File: src/rtl/maze_pkg.sv
// maze_pkg
//   Shared maze geometry for pacman movement, the ghost controllers and the
//   ghost wall sensor.
//   Contents:
//     MAZE_W, MAZE_H, ROM_DEPTH   maze size in tiles and wall ROM depth in bits
//     COORD_W, ADDR_W             tile coordinate and ROM address widths
//     LAST_COL, LAST_ROW          highest legal tile column / row
//     dir_e                       DIR_UP / DIR_DN / DIR_LF / DIR_RT neighbour encoding
//     tile_addr(x, y)             wall ROM bit address y*28+x, built from shifts only
package maze_pkg;

  localparam int MAZE_W    = 28;
  localparam int MAZE_H    = 36;
  localparam int ROM_DEPTH = MAZE_W * MAZE_H;  // 1008
  localparam int COORD_W   = 6;
  localparam int ADDR_W    = 10;

  localparam logic [COORD_W-1:0] LAST_COL = COORD_W'(MAZE_W - 1);
  localparam logic [COORD_W-1:0] LAST_ROW = COORD_W'(MAZE_H - 1);

  typedef enum logic [1:0] {
    DIR_UP = 2'd0,
    DIR_DN = 2'd1,
    DIR_LF = 2'd2,
    DIR_RT = 2'd3
  } dir_e;

  // y*28 = y*16 + y*8 + y*4, so no multiplier is needed. Out-of-range
  // coordinates simply wrap; callers never use the ROM bit for those.
  function automatic logic [ADDR_W-1:0] tile_addr(input logic [COORD_W-1:0] x,
                                                  input logic [COORD_W-1:0] y);
    logic [ADDR_W-1:0] yw;
    logic [ADDR_W-1:0] xw;
    yw = {{(ADDR_W-COORD_W){1'b0}}, y};
    xw = {{(ADDR_W-COORD_W){1'b0}}, x};
    return (yw << 4) + (yw << 3) + (yw << 2) + xw;
  endfunction

endpackage

File: src/rtl/maze_wall_rom.sv
// maze_wall_rom
//   Single-port wall ROM of the 28x36 maze, one bit per tile (1 = wall).
//   Contents come from the ROM_BITS parameter (bit index = y*28+x).
//   Ports:
//     clk   in   system clock
//     addr  in   tile bit address
//     data  out  registered wall bit, valid one cycle after addr is presented
module maze_wall_rom
  import maze_pkg::*;
#(
  parameter logic [ROM_DEPTH-1:0] ROM_BITS = '0
) (
  input  logic              clk,
  input  logic [ADDR_W-1:0] addr,
  output logic              data
);

  logic romMem [ROM_DEPTH];

  generate
    for (genvar gi = 0; gi < ROM_DEPTH; gi++) begin : g_rom
      assign romMem[gi] = ROM_BITS[gi];
    end
  endgenerate

  // Addresses past the last tile only occur for illegal requests, whose
  // result is forced anyway; read them as open floor.
  always_ff @(posedge clk) begin
    if (addr < ADDR_W'(ROM_DEPTH)) begin
      data <= romMem[addr];
    end else begin
      data <= 1'b0;
    end
  end

endmodule

File: src/rtl/ghost_wall_sensor.sv
// ghost_wall_sensor
//   Shared wall sensor for the four ghost controllers. For an accepted ghost
//   tile (x,y) it looks up the four neighbour tiles in the wall ROM, one per
//   cycle, and presents all four results together with a one-cycle rsp_valid
//   exactly five clocks after acceptance.
//   Ports:
//     clk         in   system clock
//     reset_n     in   asynchronous active-low reset
//     req_valid   in   request present
//     req_ready   out  sensor idle; request accepted on req_valid & req_ready
//     req_x/req_y in   ghost tile coordinates (legal 0..27 / 0..35)
//     door_open   in   ghost-house door passable, sampled at acceptance
//     rsp_valid   out  one-cycle pulse, wall_* hold a fresh result
//     wall_up/down/left/right  out  neighbour blocked flags, held until next result
module ghost_wall_sensor
  import maze_pkg::*;
#(
  parameter logic [COORD_W-1:0]   TUNNEL_ROW = 6'd17,
  parameter logic [COORD_W-1:0]   DOOR_Y     = 6'd15,
  parameter logic [COORD_W-1:0]   DOOR_X0    = 6'd13,
  parameter logic [COORD_W-1:0]   DOOR_X1    = 6'd14,
  parameter logic [ROM_DEPTH-1:0] ROM_BITS   = '0
) (
  input  logic               clk,
  input  logic               reset_n,
  input  logic               req_valid,
  output logic               req_ready,
  input  logic [COORD_W-1:0] req_x,
  input  logic [COORD_W-1:0] req_y,
  input  logic               door_open,
  output logic               rsp_valid,
  output logic               wall_up,
  output logic               wall_down,
  output logic               wall_left,
  output logic               wall_right
);

  localparam logic [2:0] IDLE = 3'd0;
  localparam logic [2:0] Q_UP = 3'd1;
  localparam logic [2:0] Q_DN = 3'd2;
  localparam logic [2:0] Q_LF = 3'd3;
  localparam logic [2:0] Q_RT = 3'd4;
  localparam logic [2:0] CAP  = 3'd5;

  logic [2:0]         state;
  logic [COORD_W-1:0] xLat;
  logic [COORD_W-1:0] yLat;
  logic               doorLat;
  logic               illegalLat;

  dir_e               qDir;
  logic [COORD_W-1:0] nx;
  logic [COORD_W-1:0] ny;
  logic               forceHit;
  logic               forceVal;
  logic [ADDR_W-1:0]  romAddr;
  logic               romData;

  // Override decision travels alongside the ROM read so it lines up with romData.
  logic               forceHitQ;
  logic               forceValQ;
  logic               sensed;

  logic               upTmp;
  logic               dnTmp;
  logic               lfTmp;
  logic               accept;

  assign req_ready = (state == IDLE);
  assign accept    = req_valid && req_ready;

  always_comb begin
    case (state)
      Q_DN:    qDir = DIR_DN;
      Q_LF:    qDir = DIR_LF;
      Q_RT:    qDir = DIR_RT;
      default: qDir = DIR_UP;
    endcase
  end

  // Neighbour coordinate for the direction being issued, plus whether the
  // ROM bit must be replaced (maze edge, ghost-house door, illegal request).
  always_comb begin
    nx       = xLat;
    ny       = yLat;
    forceHit = 1'b0;
    forceVal = 1'b0;
    case (qDir)
      DIR_UP: begin
        if (yLat == '0) begin
          forceHit = 1'b1;
          forceVal = 1'b1;
        end else begin
          ny = yLat - 1'b1;
        end
      end
      DIR_DN: begin
        if (yLat == LAST_ROW) begin
          forceHit = 1'b1;
          forceVal = 1'b1;
        end else begin
          ny = yLat + 1'b1;
        end
      end
      DIR_LF: begin
        if (xLat == '0) begin
          if (yLat == TUNNEL_ROW) begin
            nx = LAST_COL;
          end else begin
            forceHit = 1'b1;
            forceVal = 1'b1;
          end
        end else begin
          nx = xLat - 1'b1;
        end
      end
      DIR_RT: begin
        if (xLat == LAST_COL) begin
          if (yLat == TUNNEL_ROW) begin
            nx = '0;
          end else begin
            forceHit = 1'b1;
            forceVal = 1'b1;
          end
        end else begin
          nx = xLat + 1'b1;
        end
      end
      default: begin
      end
    endcase
    if (!forceHit && (ny == DOOR_Y) && (nx >= DOOR_X0) && (nx <= DOOR_X1)) begin
      forceHit = 1'b1;
      forceVal = !doorLat;
    end
    if (illegalLat) begin
      forceHit = 1'b1;
      forceVal = 1'b1;
    end
  end

  assign romAddr = tile_addr(nx, ny);

  maze_wall_rom #(
    .ROM_BITS(ROM_BITS)
  ) wallRom (
    .clk (clk),
    .addr(romAddr),
    .data(romData)
  );

  assign sensed = forceHitQ ? forceValQ : romData;

  // Up/down/left results are parked in temporaries so that wall_* change
  // only once, together, when the last neighbour arrives.
  always_ff @(posedge clk or negedge reset_n) begin
    if (!reset_n) begin
      state      <= IDLE;
      xLat       <= '0;
      yLat       <= '0;
      doorLat    <= 1'b0;
      illegalLat <= 1'b0;
      forceHitQ  <= 1'b0;
      forceValQ  <= 1'b0;
      upTmp      <= 1'b0;
      dnTmp      <= 1'b0;
      lfTmp      <= 1'b0;
      rsp_valid  <= 1'b0;
      wall_up    <= 1'b0;
      wall_down  <= 1'b0;
      wall_left  <= 1'b0;
      wall_right <= 1'b0;
    end else begin
      rsp_valid <= 1'b0;
      forceHitQ <= forceHit;
      forceValQ <= forceVal;
      case (state)
        IDLE: begin
          if (accept) begin
            xLat       <= req_x;
            yLat       <= req_y;
            doorLat    <= door_open;
            illegalLat <= (req_x > LAST_COL) || (req_y > LAST_ROW);
            state      <= Q_UP;
          end
        end
        Q_UP: state <= Q_DN;
        Q_DN: begin
          upTmp <= sensed;
          state <= Q_LF;
        end
        Q_LF: begin
          dnTmp <= sensed;
          state <= Q_RT;
        end
        Q_RT: begin
          lfTmp <= sensed;
          state <= CAP;
        end
        CAP: begin
          wall_up    <= upTmp;
          wall_down  <= dnTmp;
          wall_left  <= lfTmp;
          wall_right <= sensed;
          rsp_valid  <= 1'b1;
          state      <= IDLE;
        end
        default: state <= IDLE;
      endcase
    end
  end

endmodule
File: config.mk
export PLATFORM = asap7
export DESIGN_NAME = ghost_wall_sensor
export DESIGN_NICKNAME = d
export VERILOG_FILES = /design/src/rtl/maze_pkg.sv /design/src/rtl/maze_wall_rom.sv /design/src/rtl/ghost_wall_sensor.sv
export SDC_FILE = /design/constraint.sdc
export NUM_CORES = 1
export LEC_CHECK = 0
export BUFFER_PORTS_ARGS = -buffer_cell BUFx2_ASAP7_75t_R
export CAP_MARGIN = 0
export CORE_AREA = 1 1 7.6 12.6
export CORNER = TC
export CTS_CLUSTER_SIZE = 10
export DETAILED_ROUTE_END_ITERATION = 12
export DIE_AREA = 0 0 8.6 13.6
export PLACE_DENSITY = 0.69
export SYNTH_ARGS = -nofsm -noshare
export SYNTH_HDL_FRONTEND = slang
export SYNTH_HIERARCHICAL = 1
export SYNTH_MINIMUM_KEEP_SIZE = 0
export SYNTH_SLANG_ARGS = --single-unit
File: constraint.sdc
# times in ps, capacitances in fF
create_clock -name clk -period 760 [get_ports clk]
set_input_delay 38 -clock clk [delete_from_list [all_inputs] [get_ports clk]]
set_output_delay 38 -clock clk [all_outputs]
set_load 1 [all_outputs]
### After elaboration in Yosys (flattened, before gate mapping)

Memory sizes are Yosys's and may differ from the RTL's. A register that Yosys moved wholly into a read port is not among the register bits.
Index checks and enable logic that the tools add are counted.

| cells by class | value |
|---|---|
| add/sub/neg operators | 7 |
| equality and inequality tests | 13 |
| reduce and logical (&&, ||, !) cells | 13 |
| magnitude comparators | 5 |
| mux-type cells | 23 |
| bitwise operators | 1 |

Operator list:

| cell | count |
|---|---|
| $mux W6 | 6 |
| $pmux W6 S2 | 2 |
| $pmux W3 S5 | 1 |
| $add A6 B1 Y6 const B | 2 |
| $eq A6 B5 Y1 const B | 2 |
| $logic_not A6 Y1 | 2 |
| $sub A6 B1 Y6 const B | 2 |
| $mux W1 | 11 |
| $not A10 Y11 | 1 |
| $add A10 B6 Y10 | 1 |
| $add A10 B8 Y10 | 1 |
| $add A10 B9 Y10 | 1 |
| $lt A10 B10 Y1 const B | 1 |
| $eq A3 B2 Y1 const B | 2 |
| $eq A3 B3 Y1 const B | 2 |
| $eq A6 B4 Y1 const B | 1 |
| $eq A6 B6 Y1 const B | 1 |
| $ge A6 B4 Y1 const B | 1 |
| $gt A6 B5 Y1 const B | 1 |
| $gt A6 B6 Y1 const B | 1 |
| $le A6 B4 Y1 const B | 1 |
| $pmux W2 S3 | 1 |
| $eq A2 B2 Y1 const B | 2 |
| $logic_and A1 B1 Y1 | 4 |
| 10 further kinds | 12 |

| storage, ports and cells | value |
|---|---|
| memories | 1 |
| bits in registers | 27 |
| input bits | 16 |
| word-level logic and storage cells | 78 |
| ROM bits | 1024 |

Memories:

| name | depth | width | read ports | clocked after Yosys merged registers in | wr ports | RTL line | RTL |
|---|---|---|---|---|---|---|---|
| (no name shown) | 1024 | 1 | 1 | 1 | 0 | maze_wall_rom.sv:30 | `data <= romMem[addr];` |

### Depth between registers and ports, before layout

Gate-level depths: netlist (run 1).

| depth | value |
|---|---|
| depth in word-level cells | 10 |
| mapped depth | 11 |
| mapped depth without buffers | 10 |

### Hierarchy

Netlist (run 1), hierarchy kept.

Modules (own cells, without submodules):

| module | instances | seq. area each (um2) | area an instance (um2) | cells each |
|---|---|---|---|---|
| ghost_wall_sensor | 1 | 10.235 | 36.348 | 282 |
| maze_wall_rom | 1 | 0.000 | 0.117 | 2 |

### Worst setup path before layout (run 1)

Ideal clock, no wire load.

| timing | value |
|---|---|
| path kind | reg2reg |
| start point | reg state[0] |
| end point | reg forceValQ |
| arrival time | 348.7 ps |
| cell stages (with the launch flop) | 12 |
| library setup time | 24.0 ps |
| path buffers | 2 |
| path slack | 387.4 ps |
| cell sequence | DFFASRHQNx1 -> BUFx6f -> NAND2x2 -> OR2x2 -> BUFx6f -> AND4x2 -> AOI221x1 -> INVx4 -> AND5x2 -> AND5x2 -> AOI21x1 -> OAI21x1 |

| between the ends | value |
|---|---|
| word-level cells in the longest chain between the ends | 10 |
| elaborated cells between the ends (all ways) | 20 |

Ends and longest elaborated chain:

| what | RTL line | RTL |
|---|---|---|
| start: declaration | ghost_wall_sensor.sv:45 | `logic [2:0] state;` |
| start signal: assignment | ghost_wall_sensor.sv:158 | `state <= IDLE;` |
| start signal: assignment | ghost_wall_sensor.sv:184 | `state <= Q_UP;` |
| start signal: assignment | ghost_wall_sensor.sv:187 | `Q_UP: state <= Q_DN;` |
| $eq A3 B3 Y1 or $eq A3 B2 Y1 (tied branches) | ghost_wall_sensor.sv:73 | `case (state)` |
| $pmux W2 S3 (*) | ghost_wall_sensor.sv:73 |  |
| branches (longest 6 deep; another with $ge A6 B4 Y1) | -- |  |
| $mux W1 (*) | ghost_wall_sensor.sv:132 | `if (!forceHit && (ny == DOOR_Y) && (nx >= DOOR_X0) && (nx <= DOOR_X1)) begin` |
| $mux W1 (*) | ghost_wall_sensor.sv:136 | `if (illegalLat) begin` |
| named net forceVal | ghost_wall_sensor.sv:55 | `logic forceVal;` |
| end signal: assignment | ghost_wall_sensor.sv:176 | `forceValQ <= forceVal;` |
| end: declaration | ghost_wall_sensor.sv:61 | `logic forceValQ;` |

Mark *: on every way through the listed nets, which the timed path passes.
A chain may end at the register's enable or synchronous reset.

### Final worst setup path (run 1)

| timing | value |
|---|---|
| start point | reg state[2] |
| end point | reg forceValQ |

The elaborated chain is that of the path after synthesis.

==> metrics.csv, run 1 <==
stage,metric,value,unit
sta,min Tclk post-route,415.3,ps
power,Internal,0.0001665,W
clock_network,cts bufs inserted,3,
sta,RSZ-0062 raised after global routing,no,
floorplanning,# IOs,22,
worst_setup_path,CP bufs+invs,1,
power,switching share of power,44.40,%
route,Routed WL,577,um
clock_network,Root Driver,BUFx4,
min_path,worst hold-check path type,primary input to flip-flop,
place,GPL Wtd Cong,0.5384,
clock_network,Skew-Pair Late Insertion Delay,56,ps
sta,clk_skew,3.999,ps
flow_run,Max Cap Viol,0,
worst_setup_path,crit-path cells,INVx2 > OR3x1 > OR5x1 > OA211x2 > AND5x2 > AND5x2 > AND3x1 > OAI21x1,
route,via count,2156,
worst_setup_path,"slowest stage cell, crit path",DFFASRHQNx1,
worst_setup_path,largest fanout on the critical path,15,
floorplanning,standard-cell rows,42,
clock_network,Max clock buf depth,2,
synthesis,total number of yosys warnings,33,
global_routing,largest net degree at the start of global routing,28,
power,Logic pwr share,59.6,%
power,static leakage,22.58,nW
floorplanning,Initial Util,41.32,%
clock_network,CTS tree,done,
cells_and_area,multi-input logic area,17.04,um^2
sta,setup TNS,0,ps
floorplanning,DIE HEIGHT,13.60,um
sta,Worst-Margin Slew,116.6,ps
power,Net Switching,0.0001329,W
global_routing,first-pass GRT wire length,942,um
clock_network,CTS Hold Bufs,1,
cells_and_area,"Core Util, Final",46.42,%
sta,Setup-failing EPs final,0,
route,DRT antenna net count,0,
place,DP HPWL,463,um
worst_setup_path,most frequent CP cell,AND5x2,
clock_network,CTS H-tree lvls,1,
synthesis,Mapped Avg Cell Area,0.1292,um^2
synthesis,synthesized cell area,30.62,um^2
worst_setup_path,CP Data Arrival Time,453,ps
sta,final slew viol count,0,
cells_and_area,area delta synth->final,12.33,%
worst_setup_path,CP required,798,ps
worst_setup_path,crit-path max cell delay,109,ps
route,routed len/inst,1.625,um
power,Seq pwr share,33.3,%
route,1st-iter DRT viols,67,
power,Max VDD drop,1.896,mV
worst_setup_path,WS Path Type,flip-flop to flip-flop,
clock_network,post-CTS setup repair buffer count,0,
route,# DRC,0,
power,PwrDens,8706,nW/um^2
cells_and_area,Seq. cell area,10.24,um^2
power,clock power share,7.1,%
worst_setup_path,Worst setup SP type,flip-flop,
clock_network,Clock Sinks,27,
route,first-pass detailed-route iteration total,4,
global_routing,grt ovf,0,
cells_and_area,Fillers,401,
global_routing,Total GRT Usage,6.314,%
clock_network,post-CTS resize count,0,
outcome,status,"complete, no violations",
synthesis,Cells after Synth,237,
floorplanning,Core Area,74.10,um^2
floorplanning,Die Width,8.600,um
worst_setup_path,Critical Path End Type,flip-flop,
sta,Final period util,54.64,%
sta,Hold Slack,10.78,ps
floorplanning,Die ar.,117.0,um^2
cells_and_area,nets@finish,288,
sta,final hold vios,0,
cells_and_area,share of cells above drive strength 1,32.84,%
global_routing,number of global-route vias before repair,2096,
cells_and_area,n_diodes,0,
place,count of input and output buffers,21,
worst_setup_path,CP top delay family,simple AND/OR/NAND/NOR gates,
sta,Worst slew margin,63.56,%
clock_network,Clock transition at path regs,29,ps
route,vias per cell,6.073,
cells_and_area,highest-count cells in the layout ignoring fill and taps,"27 x DFFASRHQNx1, 27 x TIEHIx1, 25 x INVx1",
sta,Max Clock Freq,2408,MHz
## power by group through the flow
| stage | logic (W) | clock network [W] | registers, W |
|---|---|---|---|
| 2_1_floorplan | 0.000193 | 0 | 0.0000797 |
| 3_3_place_gp | 0.000177 | 0 | 0.000101 |
| 3_5_place_dp | 0.000177 | 0 | 0.000101 |
| 4_1_cts | 0.000178 | 0.0000215 | 0.0000995 |
| 5_1_grt | 0.000187 | 0.0000229 | 0.000102 |
| 6_report | 0.000179 | 0.0000212 | 0.0000997 |
## state kept, by name, indices dropped and copies added (netlist names)
signal / cells
lfTmp: 1
xLat: 6
forceValQ: 1
dnTmp: 1
wall_right: 1
wall_left: 1
forceHitQ: 1
upTmp: 1
illegalLat: 1
yLat: 6
state: 3
wall_up: 1
rsp_valid: 1
wall_down: 1
doorLat: 1
## layout make-up
type                    instances  area share, %
well taps                      84          7.122
inverters                      30          4.239
repair buffers                 22          4.663
multi-input cells             160          49.55
clock buffers                   4          1.102
tie cells                      28          3.561
flip-flops and latches         27          29.76
## path summary, 6_finish.rpt
kind | end | start | depth (start not counted) | slack (ps)
setup / recovery | forceValQ$_DFF_PN0_ | state[2]$_DFFE_PN0P_ | 8 | 345
hold / removal | doorLat$_DFFE_PN0P_ | door_open | 3 | 11
setup reg to reg | forceValQ$_DFF_PN0_ | state[2]$_DFFE_PN0P_ | 8 | 345
hold reg to reg | forceValQ$_DFF_PN0_ | illegalLat$_DFFE_PN0P_ | 1 | 64
max in group asynchronous | wall_up$_DFFE_PN0P_ | reset_n | 2 | 722
min in group asynchronous | doorLat$_DFFE_PN0P_ | reset_n | 2 | 12
## stage by stage
| step | setup WS, ps | total power, W | instance area [um^2] | instances |
|---|---|---|---|---|
| 2_1_floorplan | 402.1 | 0.0002723 | 31.76 | 263 |
| 4_1_cts | 351.5 | 0.0002990 | 34.39 | 355 |
| 6_report | 344.7 | 0.0002994 | 34.39 | 355 |
| 3_5_place_dp | 354.1 | 0.0002783 | 33.94 | 350 |
| 5_1_grt | 337.8 | 0.0003112 | 34.39 | 355 |
| 3_3_place_gp | 360.7 | 0.0002777 | 33.94 | 350 |
## worst register-to-register path, stage by stage, from the launching register on
cell         delay (ps)
DFFASRHQNx1         109
INVx2                34
OR3x1                47
OR5x1                61
OA211x2              51
AND5x2               33
AND5x2               30
AND3x1               20
OAI21x1              12
## metal layers
| metal | part of all wire (%) | routed length (um) | vias up | global-route usage (%) |
|---|---|---|---|---|
| M2 | 34 | 194 | 1210 | 11.20 |
| M7 | 0 | 0 | - | 0 |
| M1 | - | - | 860 | - |
| M5 | 2.8 | 16 | 0 | 2.463 |
| M6 | 0 | 0 | 0 | 0 |
| M4 | 5.0 | 29 | 10 | 1.039 |
| M3 | 58 | 336 | 76 | 15.53 |
Power figures use the tool's default switching activity.
==> run 2: changes to the inputs <==
Settings changed: PLACE_DENSITY 0.69 to 0.72.
Clock period 760 ps to 370 ps, I/O delays scaled along.
==> metrics.csv, run 2 (synthesis results as in run 1) <==
stage,metric,value,unit
worst_setup_path,CP Data Arrival Time,410,ps
floorplanning,Die ar.,117.0,um^2
worst_setup_path,most frequent CP cell,AND5x2,
cells_and_area,share of cells above drive strength 1,41.10,%
worst_setup_path,critical path startpoint,state[1]$_DFFE_PN0P_,
worst_setup_path,Worst setup SP type,flip-flop,
sta,RSZ-0062 raised after global routing,no,
clock_network,cts bufs inserted,3,
worst_setup_path,"slowest stage cell, crit path",DFFASRHQNx1,
route,# DRC,0,
cells_and_area,"Core Util, Final",50.71,%
worst_setup_path,cells on worst reg2reg path,9,
global_routing,number of global-route vias before repair,2276,
cells_and_area,Seq. cell area,10.24,um^2
worst_setup_path,Critical Path End Type,flip-flop,
place,GPL Wtd Cong,0.5314,
route,vias per cell,5.835,
sta,Worst-Margin Slew,114.8,ps
floorplanning,standard-cell rows,42,
route,routed len/inst,1.547,um
worst_setup_path,crit-path cells,NAND2x2 > OR2x2 > BUFx3 > AO21x1 > OA211x2 > AND5x2 > AND5x2 > AND3x1 > OAI21x1,
global_routing,grt ovf,0,
cells_and_area,area delta synth->final,22.71,%
cells_and_area,highest-count cells in the layout ignoring fill and taps,"37 x BUFx2, 27 x DFFASRHQNx1, 27 x TIEHIx1",
outcome,status,"complete, no violations",
sta,Hold Slack,5.990,ps
sta,clk_skew,2.858,ps
cells_and_area,top flop regs,"xLat x6, yLat x6, state x3",
clock_network,Max clock buf depth,2,
sta,Max Clock Freq,2785,MHz
clock_network,Clock Sinks,27,
place,pre-CTS setup slack,4.499,ps
clock_network,post-CTS resize count,0,
sta,Setup-failing EPs final,0,
place,count of input and output buffers,21,
sta,Worst slew margin,64.11,%
global_routing,Total GRT Usage,6.758,%
sta,final slew viol count,0,
clock_network,Clock transition at path regs,28,ps
sta,post-route worst setup slack,10.90,ps
route,1st-iter DRT viols,48,
cells_and_area,Fillers,390,
route,Routed WL,608,um
worst_setup_path,RR Endpoint,forceValQ$_DFF_PN0_,
global_routing,first-pass GRT wire length,1006,um
power,static leakage,26.56,nW
clock_network,CTS tree,done,
floorplanning,# IOs,22,
worst_setup_path,R2R Setup Slk,11,ps
route,DRT antenna net count,0,
place,DP HPWL,501.3,um
floorplanning,Initial Util,41.32,%
route,first-pass detailed-route iteration total,4,
worst_setup_path,critical path endpoint,forceValQ$_DFF_PN0_,
worst_setup_path,crit-path max cell delay,93,ps
sta,setup TNS,0,ps
clock_network,Skew-Pair Late Insertion Delay,56,ps
cells_and_area,multi-input logic area,17.04,um^2
clock_network,Root Driver,BUFx4,
floorplanning,Die Width,8.600,um
cells_and_area,nets@finish,326,
clock_network,CTS H-tree lvls,1,
power,Max VDD drop,3.561,mV
worst_setup_path,WS Path Type,flip-flop to flip-flop,
worst_setup_path,Reg-to-Reg Start,state[1]$_DFFE_PN0P_,
floorplanning,DIE HEIGHT,13.60,um
sta,final hold vios,0,
min_path,worst hold-check path type,primary input to async pin,
worst_setup_path,CP required,421,ps
route,via count,2293,
floorplanning,Core Area,74.10,um^2
global_routing,largest net degree at the start of global routing,28,
power,PwrDens,17930,nW/um^2
sta,Final period util,97.05,%
worst_setup_path,largest fanout on the critical path,8,
flow_run,Max Cap Viol,0,
cells_and_area,n_diodes,0,
sta,min Tclk post-route,359.1,ps
cells_and_area,"commonest non-fill, non-tap cell in the layout",BUFx2,
run 2: changes by cell type in the layout (fill, tap and decap cells not counted):
| cell | previous run | this run |
|---|---|---|
| BUFx2 | 23 | 37 |
| BUFx3 | 0 | 23 |
| BUFx6f | 0 | 1 |
run 2: worst min path at each step:
stage	end	depth (start not counted)	startpoint
2_1_floorplan	dnTmp$_DFFE_PN0P_	0	reset_n
3_3_place_gp	xLat[1]$_DFFE_PN0P_	1	reset_n
3_5_place_dp	xLat[1]$_DFFE_PN0P_	1	reset_n
4_1_cts	xLat[1]$_DFFE_PN0P_	3	reset_n
5_1_grt	yLat[4]$_DFFE_PN0P_	4	req_y[4]
6_report	xLat[1]$_DFFE_PN0P_	3	reset_n
run 2: cell type report:
class                           count  area share [%]
Clock buffer                        4           1.009
Inverter                           30           3.880
Multi-Input combinational cell    160           45.36
Sequential cell                    27           27.24
Tap cell                           84           6.519
Tie cell                           28           3.260
Timing Repair Buffer               60           12.73
run 2: layer usage:
layer	track usage (%)	vias to the layer above	routed length (um)
M2	10.85	1255	192
M1	-	936	-
M6	0	0	0
M4	0.7964	12	24
M7	0	-	0
M5	2.684	2	19
M3	17.82	88	371
run 2: stage by stage:
step / std cells / instance area (um^2) / power (W)
finish: 393 / 37.57 / 0.0006735
global route: 393 / 37.57 / 0.0006995
CTS: 392 / 37.43 / 0.0006699
detailed placement: 373 / 35.95 / 0.0006244
global placement: 373 / 35.95 / 0.0006206
floorplan: 263 / 31.76 / 0.0005593
run 2: timing repair:
action                                 4_1_cts  5_1_grt
endpoints found under the hold margin       40        0
hold buffers                                15        0
setup buffers                                0        1
setup endpoints to repair                    0        1
run 2: worst max-delay path: cells and delay by family, from the launching register on:
family	cells	cell delay, ps
flops	1	93
compound gates	3	61
simple gates	5	172
buf+inv	1	26
run 2: power by group:
group	internal (W)	switching [W]
clock network	0.0000175	0.0000263
logic	0.000230	0.000225
registers	0.000140	0.0000345
==> run 3: changes to the inputs <==
Settings changed: ABC_AREA set to 1, CORE_AREA 1 1 7.6 12.6 to 1 1 7.8 13, DIE_AREA 0 0 8.6 13.6 to 0 0 8.8 14, PLACE_DENSITY 0.72 to 0.71.
==> metrics.csv, run 3 <==
stage,metric,value,unit
clock_network,Max clock buf depth,2,
cells_and_area,multi-input logic area,19.97,um^2
cells_and_area,share of cells above drive strength 1,24.48,%
floorplanning,DIE HEIGHT,14,um
sta,setup TNS,0,ps
route,vias per cell,5.456,
route,via count,2308,
floorplanning,# IOs,22,
route,Routed WL,602,um
route,DRT antenna net count,0,
worst_setup_path,crit-path max cell delay,95,ps
worst_setup_path,largest fanout on the critical path,10,
cells_and_area,n_diodes,0,
route,# DRC,0,
clock_network,Root Driver,BUFx4,
flow_run,Max Cap Viol,0,
clock_network,CTS tree,done,
worst_setup_path,CP required,410,ps
floorplanning,Die Width,8.800,um
floorplanning,Die ar.,123.2,um^2
sta,min Tclk post-route,344.2,ps
worst_setup_path,Critical Path End Type,flip-flop,
global_routing,number of global-route vias before repair,2252,
sta,Worst-Margin Slew,120.4,ps
cells_and_area,highest-count cells in the layout ignoring fill and taps,"43 x NOR2x1, 40 x BUFx2, 36 x NAND2x1",
worst_setup_path,Worst setup SP type,flip-flop,
clock_network,cts bufs inserted,3,
cells_and_area,final instance area,39.85,um^2
power,PwrDens,18610,nW/um^2
floorplanning,Initial Util,40.75,%
sta,clk_skew,3.290,ps
clock_network,post-CTS setup repair buffer count,0,
cells_and_area,"Core Util, Final",49.69,%
cells_and_area,nets@finish,352,
sta,Worst slew margin,62.38,%
route,routed len/inst,1.423,um
place,count of input and output buffers,21,
sta,Setup-failing EPs final,0,
place,DP HPWL,515.8,um
worst_setup_path,crit-path cells,NAND2x2 > NOR2x1 > BUFx3 > NAND3x1 > NAND2x1 > NOR2x1 > XNOR2x2 > NOR2x1 > NAND3x1 > NAND3x1,
clock_network,Skew-Pair Late Insertion Delay,56,ps
worst_setup_path,CP top delay family,simple AND/OR/NAND/NOR gates,
outcome,status,"complete, no violations",
global_routing,first-pass GRT wire length,1006,um
clock_network,CTS H-tree lvls,1,
min_path,worst hold-check path type,primary input to async pin,
synthesis,total number of yosys warnings,33,
route,1st-iter DRT viols,25,
sta,final slew viol count,0,
place,DP Area,37.95,um^2
route,first-pass detailed-route iteration total,4,
sta,Max Clock Freq,2905,MHz
place,GPL Wtd Cong,0.5363,
cells_and_area,area delta synth->final,21.95,%
worst_setup_path,CP bufs+invs,1,
clock_network,Clock Sinks,27,
sta,RSZ-0062 raised after global routing,no,
cells_and_area,Seq. cell area,10.24,um^2
worst_setup_path,CP Data Arrival Time,384,ps
power,Max VDD drop,3.016,mV
global_routing,Total GRT Usage,6.449,%
clock_network,Clock transition at path regs,29,ps
cells_and_area,Fillers,443,
synthesis,Cells after Synth,266,
global_routing,grt ovf,0,
floorplanning,standard-cell rows,44,
worst_setup_path,WS Path Type,flip-flop to flip-flop,
worst_setup_path,"slowest stage cell, crit path",DFFASRHQNx1,
sta,final hold vios,0,
synthesis,synthesized cell area,32.67,um^2
synthesis,Mapped Avg Cell Area,0.1228,um^2
power,static leakage,25.17,nW
global_routing,largest net degree at the start of global routing,28,
cells_and_area,top flop regs,"xLat x6, yLat x6, state x3",
floorplanning,Core Area,80.19,um^2
cells_and_area,"commonest non-fill, non-tap cell in the layout",NOR2x1,
sta,Final period util,93.04,%
==> run 3: worst min-delay path, cell delays in order <==
cell	delay (ps)
BUFx2	13
BUFx2	16
BUFx2	53
==> run 3: power by group <==
group / total (W) / switching (W) / leakage, nW / internal [W]
Sequential: 0.000196 / 0.0000518 / 4.62 / 0.000144
Clock: 0.0000526 / 0.0000265 / 0.665 / 0.0000261
Combinational: 0.000493 / 0.000286 / 19.9 / 0.000207
==> run 3: final timing paths <==
path	start	endpoint	slack, ps	cells after the start
setup / recovery	state[1]$_DFFE_PN0P_	forceHitQ$_DFF_PN0_	26	10
hold / removal	reset_n	wall_down$_DFFE_PN0P_	5	3
setup reg to reg	state[1]$_DFFE_PN0P_	forceHitQ$_DFF_PN0_	26	10
hold reg to reg	illegalLat$_DFFE_PN0P_	forceHitQ$_DFF_PN0_	65	1
max in group asynchronous	reset_n	yLat[2]$_DFFE_PN0P_	333	3
min in group clk	req_x[1]	xLat[1]$_DFFE_PN0P_	8	4
==> run 3: per-stage QoR <==
step                      hold slack, ps  cells  worst slack, ps   power, W
after CTS                          7.767    423            27.23  0.0007471
after global routing               6.810    423            14.67  0.0007768
after floorplan                   -2.663    292            21.43  0.0006245
final                              4.976    423            25.77  0.0007416
after detailed placement           41.88    400            23.95  0.0006926
after global placement             41.45    400            29.35  0.0006877
==> run 3: metal layers <==
metal  GRT usage [%]  wire length (um)  up-vias
M1                 -                 -      958
M2             10.48               181     1269
M3             16.32               367       68
M4             1.475                32       13
M5             2.404                21        0
M6                 0                 0        0
M7                 0                 0        -
==> run 3: timing repair <==
| item | in CTS | in global routing |
|---|---|---|
| hold endpoints to repair | 42 | 0 |
| gates resized for setup | 0 | 0 |
| hold buffers | 19 | 0 |
==> run 3: cell type report <==
type	count	share of cell area, %
flip-flops and latches	27	25.69
inverters	35	4.098
multi-input cells	192	50.13
tie cells	28	3.074
clock buffers	4	1.281
well taps	88	6.440
repair buffers	49	9.294
